`config.mk`:
```
export PLATFORM = ihp-sg13g2
export DESIGN_NAME = if_prefetch
export DESIGN_NICKNAME = d
export VERILOG_FILES = /design/src/rtl/if_prefetch.sv
export SDC_FILE = /design/constraint.sdc
export NUM_CORES = 1
export LEC_CHECK = 0
export ABC_AREA = 1
export BUFFER_PORTS_ARGS = -buffer_cell sg13g2_buf_2
export CORE_MARGIN = 25
export CORE_UTILIZATION = 55
export DETAILED_ROUTE_END_ITERATION = 10
export GPL_TIMING_DRIVEN = 0
export HOLD_SLACK_MARGIN = 0.03
export PLACE_DENSITY = 0.76
export SYNTH_ARGS = -nofsm -noshare
export SYNTH_HDL_FRONTEND = slang
export SYNTH_SLANG_ARGS = --single-unit
```
`constraint.sdc`:
```
create_clock -name clk -period 4.9 [get_ports clk]
set_input_delay 1.225 -clock clk [delete_from_list [all_inputs] [get_ports clk]]
set_output_delay 1.225 -clock clk [all_outputs]
set_load 0.02 [all_outputs]
```
`src/rtl/if_prefetch.sv`:
```
// Instruction-fetch prefetcher: issues one fetch at a time to instruction memory and
// queues returned {pc, instruction} pairs in a circular buffer for the decode stage.
module if_prefetch #(
  parameter int unsigned     XLEN     = 32,
  parameter int unsigned     ILEN     = 32,
  parameter int unsigned     DEPTH    = 4,
  parameter logic [XLEN-1:0] RESET_PC = '0,
  parameter int unsigned     STEP     = 4
) (
  input  logic                       clk,
  input  logic                       reset,
  input  logic                       PCSrc,
  input  logic [XLEN-1:0]            PC_Branch,
  output logic                       imem_req,
  output logic [XLEN-1:0]            imem_addr,
  input  logic                       imem_gnt,
  input  logic                       imem_rvalid,
  input  logic [ILEN-1:0]            imem_rdata,
  output logic                       if_valid,
  input  logic                       if_ready,
  output logic [XLEN-1:0]            PC_IF,
  output logic [ILEN-1:0]            INSTRUCTION_IF,
  output logic [$clog2(DEPTH+1)-1:0] occupancy
);

  localparam int unsigned PW = (DEPTH > 1) ? $clog2(DEPTH) : 1;
  localparam int unsigned OW = $clog2(DEPTH + 1);
  localparam logic [31:0] NOP_WORD = 32'h0000_0013;

  // Handshakes: a fetch is transferred in a cycle where imem_req and imem_gnt are both 1;
  // its response arrives later as a single imem_rvalid pulse. Decode takes the queue head
  // in a cycle where if_valid and if_ready are both 1 and no redirect is requested.
  typedef enum logic [1:0] {
    S_IDLE = 2'd0,
    S_REQ  = 2'd1,
    S_WAIT = 2'd2,
    S_DROP = 2'd3
  } state_t;

  // state is kept as a plainly named register so checkers can bind to it directly.
  state_t          state, state_nxt;
  logic [XLEN-1:0] fetch_pc;
  logic [XLEN-1:0] req_pc;
  logic [PW-1:0]   rd_ptr;
  logic [PW-1:0]   wr_ptr;
  logic [OW-1:0]   occ;
  logic [OW-1:0]   occ_after;
  logic            push;
  logic            pop;
  logic            issue;

  logic [XLEN-1:0] pc_q  [DEPTH];
  logic [ILEN-1:0] ins_q [DEPTH];

  assign if_valid  = (occ != '0);
  assign pop       = if_valid & if_ready & ~PCSrc;
  assign occ_after = occ + OW'(push) - OW'(pop);
  assign occupancy = occ;
  assign imem_addr = fetch_pc;

  always_comb begin
    state_nxt = state;
    imem_req  = 1'b0;
    push      = 1'b0;
    issue     = 1'b0;
    case (state)
      S_IDLE: begin
        if (occ < OW'(DEPTH)) state_nxt = S_REQ;
      end
      S_REQ: begin
        imem_req = ~PCSrc;
        if (imem_gnt && !PCSrc) begin
          issue     = 1'b1;
          state_nxt = S_WAIT;
        end
      end
      S_WAIT: begin
        if (imem_rvalid) begin
          push      = ~PCSrc;
          state_nxt = (occ_after < OW'(DEPTH)) ? S_REQ : S_IDLE;
        end
      end
      S_DROP: begin
        if (imem_rvalid) state_nxt = S_REQ;
      end
      default: state_nxt = S_IDLE;
    endcase
    // A redirect with a response still owed must wait in DROP to swallow it.
    if (PCSrc) begin
      if (!imem_rvalid && (state == S_WAIT || state == S_DROP)) state_nxt = S_DROP;
      else                                                       state_nxt = S_REQ;
    end
  end

  always_ff @(posedge clk) begin
    if (reset) begin
      state    <= S_IDLE;
      fetch_pc <= RESET_PC;
      req_pc   <= '0;
      rd_ptr   <= '0;
      wr_ptr   <= '0;
      occ      <= '0;
    end else begin
      state <= state_nxt;
      if (PCSrc) begin
        fetch_pc <= PC_Branch;
        rd_ptr   <= '0;
        wr_ptr   <= '0;
        occ      <= '0;
      end else begin
        if (issue) begin
          req_pc   <= fetch_pc;
          fetch_pc <= fetch_pc + XLEN'(STEP);
        end
        if (push) wr_ptr <= wr_ptr + PW'(1);
        if (pop)  rd_ptr <= rd_ptr + PW'(1);
        occ <= occ_after;
      end
    end
  end

  always_ff @(posedge clk) begin
    if (push) begin
      pc_q[wr_ptr]  <= req_pc;
      ins_q[wr_ptr] <= imem_rdata;
    end
  end

  assign PC_IF          = if_valid ? pc_q[rd_ptr]  : '0;
  assign INSTRUCTION_IF = if_valid ? ins_q[rd_ptr] : ILEN'(NOP_WORD);

  a_no_push_full: assert property (@(posedge clk) disable iff (reset)
    !(push && occ == OW'(DEPTH)));
  a_no_pop_empty: assert property (@(posedge clk) disable iff (reset)
    !(pop && occ == '0));

endmodule
```
== After elaboration in Yosys (flattened, before gate mapping) ==
Memory sizes are Yosys's and may differ from the RTL's. A register that Yosys moved wholly into a read port is not among the register bits.
Cells that the tools add are included.

* RAM bits: 256
* Memories: 2
* Logic and storage cells: 59
* Bits in registers: 73
* Output and inout port bits: 101
* Input bits: 70

{| class="wikitable"
|+ Memories
! name !! depth !! bits a word !! rd ports !! clocked after memory_dff !! write ports !! line !! RTL
|-
| ins_q || 4 || 32 || 1 || 1 || 1 || 53 || <nowiki>logic [ILEN-1:0] ins_q [DEPTH];</nowiki>
|-
| pc_q || 4 || 32 || 1 || 1 || 1 || 52 || <nowiki>logic [XLEN-1:0] pc_q [DEPTH];</nowiki>
|}

* $add $sub $neg: 5
* Equality and inequality tests: 7
* Order comparisons: 2
* Muxes and demuxes: 23
* Bitwise logic cells: 3
* Reduce and logical (&&, ||, !) cells: 11

{| class="wikitable"
|+ Operator list
! kind !! count
|-
| 32-bit 2-to-1 mux || 4
|-
| 32-bit by 3-bit adder with 32-bit output, second input constant || 1
|-
| 2-bit 2-to-1 mux || 10
|-
| 3-bit != test, second input constant || 4
|-
| 1-bit 2-to-1 mux || 8
|-
| 2-bit case mux with 4 select lines || 1
|-
| 3-bit < comparator, second input constant || 2
|-
| 2-bit by 1-bit adder with 2-bit output, second input constant || 2
|-
| 2-bit equality test, second input constant || 2
|-
| 4-bit AND reduction || 1
|-
| 3-bit by 1-bit adder with 3-bit output || 1
|-
| 3-bit nonzero test || 1
|-
| 3-bit by 1-bit subtractor with 3-bit output || 1
|-
| 1-bit bitwise AND || 2
|-
| 2-bit by 1-bit equality test with 1-bit output, second input constant || 1
|-
| 1-bit logical AND || 2
|-
| 1-bit logical NOT || 2
|-
| 2-bit logical NOT || 1
|-
| 2-bit AND reduction || 1
|-
| 2-bit nonzero test || 1
|-
| 2-bit OR reduction || 1
|-
| 1-bit logical OR || 1
|-
| 1-bit inverter || 1
|}

== Logic depth before layout (Yosys ltp) ==
Gate-level depths: netlist of the first run.

* Depth after elaboration: 10
* Depth in mapped cells: 17
* Depth with buffers taken out: 17

== Worst setup path before layout of the first run ==
OpenSTA, ideal clock, no wires.

* Path kind: in2out
* Start: input PCSrc
* End: output imem_req
* Data arrival time: 1,661 ps
* Data required time: 3,675 ps
* Cell stages on the path: 2
* Path buffers: 1
* Slack: 2,014 ps
* Path through: buf_1 -> nor3_1

* Cells in the longest elaborated chain, start to end: 2

{| class="wikitable"
|+ Ends and longest elaborated chain
! item !! line !! RTL
|-
| from (decl) || 12 || <nowiki>input logic PCSrc,</nowiki>
|-
| 1-bit inverter (no source line) || -- ||
|-
| 1-bit 2-to-1 mux || 66 || <nowiki>case (state)</nowiki>
|-
| to (decl) || 14 || <nowiki>output logic imem_req,</nowiki>
|}

No other way between the ends.

== Worst setup path after layout of the first run ==
Same ends and word-level chain as after synthesis.

==> results of run 1 <==
## worst min-delay path by stage
stage                           startpoint                     end  cells past startpoint
floorplan           ins_q[0][10]$_DFFE_PP_  ins_q[0][10]$_DFFE_PP_                      2
global placement    ins_q[0][26]$_DFFE_PP_  ins_q[0][26]$_DFFE_PP_                      2
detailed placement   ins_q[1][6]$_DFFE_PP_   ins_q[1][6]$_DFFE_PP_                      2
CTS                  ins_q[1][6]$_DFFE_PP_   ins_q[1][6]$_DFFE_PP_                      2
global route        ins_q[0][12]$_DFFE_PP_  ins_q[0][12]$_DFFE_PP_                      2
finish               pc_q[1][19]$_DFFE_PP_   pc_q[1][19]$_DFFE_PP_                      2
## routing by layer
layer	routed length [um]	part of all wire, %
Metal2	34450	52
Metal5	152	0.23
Metal4	3486	5.2
Metal3	28390	43
## cell families (layout without fill, tap and decap cells)
group                  count (synthesis)  in the layout  synth area share [%]
AO/OA/AOI/OAI                        588            588                 19.09
AND/OR/NAND/NOR                      565            565                 16.27
other                                  1            331               0.02563
flip-flops                           331            331                 57.26
XOR/XNOR                               5              5                0.2563
buffers and inverters                325            679                 7.093
## stage by stage
| step | power (W) | worst slack (ns) |
|---|---|---|
| floorplan | 0.003997 | 2.014 |
| global placement | 0.004064 | 1.851 |
| detailed placement | 0.004081 | 1.724 |
| CTS | 0.006441 | 1.726 |
| global route | 0.006585 | 1.603 |
| finish | 0.006441 | 1.732 |
## worst max-delay path, cell delays in order
cell and delay, ns:
buf_2 0.06, buf_1 0.10, buf_1 0.17, nor3_1 0.22, buf_2 0.16
## final cells by class
| cell class | count | share of cell area (%) |
|---|---|---|
| Timing Repair Buffer | 296 | 6.895 |
| Buffer | 132 | 2.691 |
| Inverter | 193 | 2.951 |
| Multi-Input combinational cell | 1158 | 28.33 |
| Sequential cell | 331 | 45.54 |
| Clock buffer | 58 | 6.839 |
| Tie cell | 331 | 6.747 |
## state kept, by name, indices dropped and copies added (netlist names), named ones only
signal and count:
imem_addr 32, ins_q 128, pc_q 128, wr_ptr 2, rd_ptr 2, req_pc 32
state 2, occupancy 3
## synthesized netlist by cell type (2+ instances only)
library cell / instances
o21ai_1: 360
dfrbpq_1: 331
nand2_1: 293
a21oi_1: 193
inv_1: 193
buf_1: 132
nand2b_1: 124
nand3_1: 92
a22oi_1: 31
nor2_1: 25
nor3_1: 12
nor3_2: 6
nand4_1: 5
xnor2_1: 4
a21o_1: 3
nor2b_1: 3
and2_1: 2
nand2_2: 2
## cells in the final DEF (no fill, tap or decap)
cell,n
o21ai_1,360
nand4_1,5
nand2_1,293
xnor2_1,4
dfrbpq_1,331
tiehi,331
nor2b_1,3
a21o_1,3
buf_8,9
xor2_1,1
nand2b_1,124
buf_1,259
nand2_2,2
nor3_2,6
and2_1,2
buf_16,49
a221oi_1,1
inv_1,193
nor2_1,25
nand3_1,92
nor2b_2,1
nor3_1,12
a21oi_1,193
a22oi_1,31
buf_2,169
## power by group through the flow
stage               Sequential, W  Combinational [W]  Clock (W)
CTS                       0.00382           0.000237    0.00239
floorplan                 0.00384           0.000154          0
finish                    0.00382           0.000244    0.00238
detailed placement        0.00385           0.000235          0
global placement          0.00384           0.000221          0
global route              0.00382           0.000276    0.00249
==> impl_metrics.yaml, run 1 <==
timing:
  slew_headroom_pct: 87.42
  holdWs_ns: 0.2840
  finalCritPeriodShare_pct: 64.65
  skew_ns: 0.006632
  tns_ns: 0
  tightest_slew_ns: 0.3155
  drv_slew: 0
  setup_viol: 0
  finalCriticalPeriod_ns: 3.168
  grt_setup_unrepaired: "no"
  max_freq_ghz: 0.3157
  hold_violations: 0
  drv_fanout: 0
drt:
  vias: 14324
  drc: 0
  via_per_inst: 5.732
  drtIter0Drc: 979
  routed_wl_um: 66480
  wire_per_inst_um: 26.60
  antenna_left: 0
  dr.pass1.iters: 5
global_route:
  grt_first_pass_wirelength_um: 100200
  busiest_layer: "Metal2"
  antenna_found_initial: 0
  metal4_usage_pct: 0.5143
  grt_max_degree: 11
  overflow: 0
  grt_pass1_vias: 14438
  gr-usage-metal3_pct: 17.00
  grt_use_total_pct: 11.12
  gr-usage-metal2_pct: 28.18
synth:
  synth_area_leaders: "dfrbpq_1 57%, o21ai_1 12%, nand2_1 7.5%"
  syn_avg_cell_area_um2: 15.60
  ys.flop_type: "dfrbpq_1"
  synth.largest_area_cell: "dfrbpq_1"
  synth.ff_latch_count: 331
  yosysWarnings: 1
  ys_types: 22
  synth_top_area_share_pct: 57.26
  synth_seq_area_share_pct: 57.26
  syn_inst: 1815
  netlist_area_um2: 28320
setup_path:
  path_max_fanout: 8
  worstPathArrival_ns: 1.94
  worstReg2RegStart: "imem_addr[2]$_SDFFE_PP0P_"
  rr_worst_depth: 17
  cp-end-kind: "output pin"
  r2r_slack_ns: 1.97
  critPathLaunch: "PCSrc"
  critical_path_required_ns: 3.67
  cp-start-kind: "input pin"
  reg2reg_to: "imem_addr[31]$_SDFFE_PP0P_"
  crit_end: "imem_req"
  path_class: "in -> out"
cts:
  ctsHoldBuffers: 0
  clk_pin_slew_worst_paths_ns: 0.03
  cts_buffers: 51
  cts_buffer_depth: 3
  cts_tree: "built"
  cts-root-buf: "buf_8"
  clock_latency_ns: 0.32
  cts_resized: 0
  cts_max_level: 3
  cts_sinks: 331
  cts_setup_buffers: 0
placement:
  portBuffers: 169
  dpl.cell_count: 2439
  hpwl_um: 51650
  gp_congestion: 0.5376
  dpl_cell_area_um2: 33150
outcome:
  status: "finished clean"
cells_and_area:
  n_antenna_cell: 0
  syn_to_final_growth_pct: 25.72
  ff_latch_area_um2: 16220
  nFillCells: 2393
  final_area_um2: 35600
  multi_input_area_um2: 10090
  fin_util_pct: 70.61
  nNetsFinal: 2564
  fin_cells: 2499
  drive_gt1_share_pct: 9.444
die:
  ios: 171
  core_area_um2: 50420
  die_y_um: 276.9
  rows: 59
  start_util_pct: 56.17
  nWellTaps: 0
  die_area_um2: 76680
  die_w_um: 276.9
power_and_ir_drop:
  power.density_nw_per_um2: 180.9
  power.switching_w: 0.0009905
  vdd_ir_drop_max_uv: 7440
  p_leak_nw: 1121
  p_sw_share_pct: 15.38
  p_int_w: 0.005450
  comb_power_share_pct: 3.8
  seq_power_share_pct: 59.2
  p_clk_share_pct: 37.0
hold_path:
  hold_path_class: "reg -> reg"
run:
  maxCapViolCount: 0
Power figures use the tool's default switching activity.
==> inputs of run 2 (changes only) <==
==> constraint.sdc (replaced) <==
create_clock -name clk -period 3.2 [get_ports clk]
set_input_delay 0.8 -clock clk [delete_from_list [all_inputs] [get_ports clk]]
set_output_delay 0.8 -clock clk [all_outputs]
set_load 0.02 [all_outputs]
==> run 2 against run 1 <==
Effect of this change: design area hardly changed; global-route usage stayed put; total power is 53% higher; sequential share of layout area hardly changed; first-iteration DRC count is 2.8% lower; sequential power is 53% higher; sequential cell count stayed put; utilization hardly changed; clock-buffer cell count stayed put; via count is 0.30% lower.
==> impl_metrics.yaml, run 2 (synthesis results as in run 1) <==
timing:
  hold_violations: 0
  tightest_slew_ns: 0.3160
  drv_fanout: 0
  holdWs_ns: 0.2840
  finalCritPeriodShare_pct: 87.93
  slew_headroom_pct: 87.40
  fin_ws_ns: 0.3864
  finalCriticalPeriod_ns: 2.814
  skew_ns: 0.008300
  max_freq_ghz: 0.3554
  grt_setup_unrepaired: "no"
  drv_slew: 0
  tns_ns: 0
  setup_viol: 0
power_and_ir_drop:
  vdd_ir_drop_max_uv: 11390
  power.density_nw_per_um2: 276.8
  p_leak_nw: 1121
setup_path:
  critPathLaunch: "imem_addr[2]$_SDFFE_PP0P_"
  path_delay_family: "simple AND/OR/NAND/NOR gates"
  crit_slowest_cell: "nand4_1"
  path_max_fanout: 6
  path_class: "reg -> reg"
  cpPeakStageDelay_ns: 0.26
  cp.buffers_inverters: 1
  crit_top_cell: "nor3_2"
  cp-start-kind: "flop"
  critical_path_required_ns: 3.41
  cp_cell_sequence: "nand2_2 > nor3_2 > nand4_1 > buf_4 > nor3_2 > nand4_1 > nor3_2 > nand4_1 > nor3_2 > nand3_1 > nor3_2 > nand3_1 > nor3_2 > nand3_1 > nand2_1 > nand2_2 > nor2b_2 > nor2b_1"
  worstPathArrival_ns: 3.02
  worstReg2RegStart: "imem_addr[2]$_SDFFE_PP0P_"
  cp-end-kind: "flop"
cts:
  cts_setup_buffers: 0
  clock_latency_ns: 0.32
  ctsHoldBuffers: 0
  cts_resized: 0
  cts_buffer_depth: 3
  cts-root-buf: "buf_8"
  cts_sinks: 331
  cts_buffers: 51
  cts_tree: "built"
  clk_pin_slew_worst_paths_ns: 0.03
  cts_max_level: 3
global_route:
  overflow: 0
  grt_pass1_vias: 14438
  antenna_found_initial: 0
  grt_first_pass_wirelength_um: 100200
  grt_use_total_pct: 11.12
  grt_max_degree: 11
die:
  die_area_um2: 76680
  die_w_um: 276.9
  ios: 171
  nWellTaps: 0
  die_y_um: 276.9
  start_util_pct: 56.17
  core_area_um2: 50420
  rows: 59
cells_and_area:
  nFillCells: 2392
  n_antenna_cell: 0
  nNetsFinal: 2565
  final_area_um2: 35620
  final_common_cell: "o21ai_1"
  reg_top3: "ins_q: 128 flops, pc_q: 128 flops"
  final_cell_mix: "360 x o21ai_1, 331 x dfrbpq_1, 331 x tiehi"
  syn_to_final_growth_pct: 25.78
  drive_gt1_share_pct: 9.480
drt:
  via_per_inst: 5.712
  drtIter0Drc: 952
  dr.pass1.iters: 5
  wire_per_inst_um: 26.61
  drc: 0
  antenna_left: 0
  routed_wl_um: 66530
  vias: 14281
placement:
  portBuffers: 169
  dp_slack_ns: 0.3375
  gp_congestion: 0.5376
  hpwl_um: 51650
  dpl_cell_area_um2: 33150
hold_path:
  hold_path_class: "reg -> reg"
  worstHoldStart: "pc_q[1][19]$_DFFE_PP_"
run:
  maxCapViolCount: 0
outcome:
  status: "finished clean"
[run 2: changes by cell type in the layout (fill, tap and decap cells not counted), sizes merged]
cell  previous run  this run
buf            486       487
[run 2: stage by stage]
stage	util (%)	std cells	power, W
after floorplan	-	2145	0.006120
after global placement	63.96	2314	0.006222
after detailed placement	65.76	2439	0.006250
after CTS	70.59	2497	0.009863
after global routing	70.64	2500	0.01008
final	70.64	2500	0.009859
[run 2: worst register-to-register path: cells and delay by family, from the launching register on]
| family | cells | stage delay, ns |
|---|---|---|
| DFF | 1 | 0.25 |
| buffers and inverters | 1 | 0.12 |
| and+or+nand+nor | 17 | 2.34 |
[run 2: cell type report]
type                       count  area [um^2]  area share (%)
buffer                       132        958.0           2.690
clock buffer                  58         2435           6.836
inverter                     193         1051           2.949
multi-input combinational   1158        10090           28.32
sequential                   331        16220           45.52
tie                          331         2402           6.744
timing repair buffer         297         2469           6.933
[run 2: worst paths after layout]
check | to | slack, ns | cells past startpoint
setup / recovery | imem_addr[31]$_SDFFE_PP0P_ | 0.39 | 18
setup reg to reg | imem_addr[31]$_SDFFE_PP0P_ | 0.39 | 18
hold / removal | pc_q[1][19]$_DFFE_PP_ | 0.28 | 2
hold reg to reg | pc_q[1][19]$_DFFE_PP_ | 0.28 | 2
[run 2: metal layers]
metal   GRT usage [%]  vias up  wire [um]
Metal1              -     7297          -
Metal2          28.18     6530      34710
Metal3          17.00      448      28440
Metal4         0.5143        6       3325
Metal5              0        -         49
[run 2: power breakdown]
| group | switching (W) | total [W] | internal, W |
|---|---|---|---|
| clock | 0.00122 | 0.00364 | 0.00242 |
| combinational | 0.000238 | 0.000375 | 0.000136 |
| sequential | 0.0000529 | 0.00584 | 0.00579 |
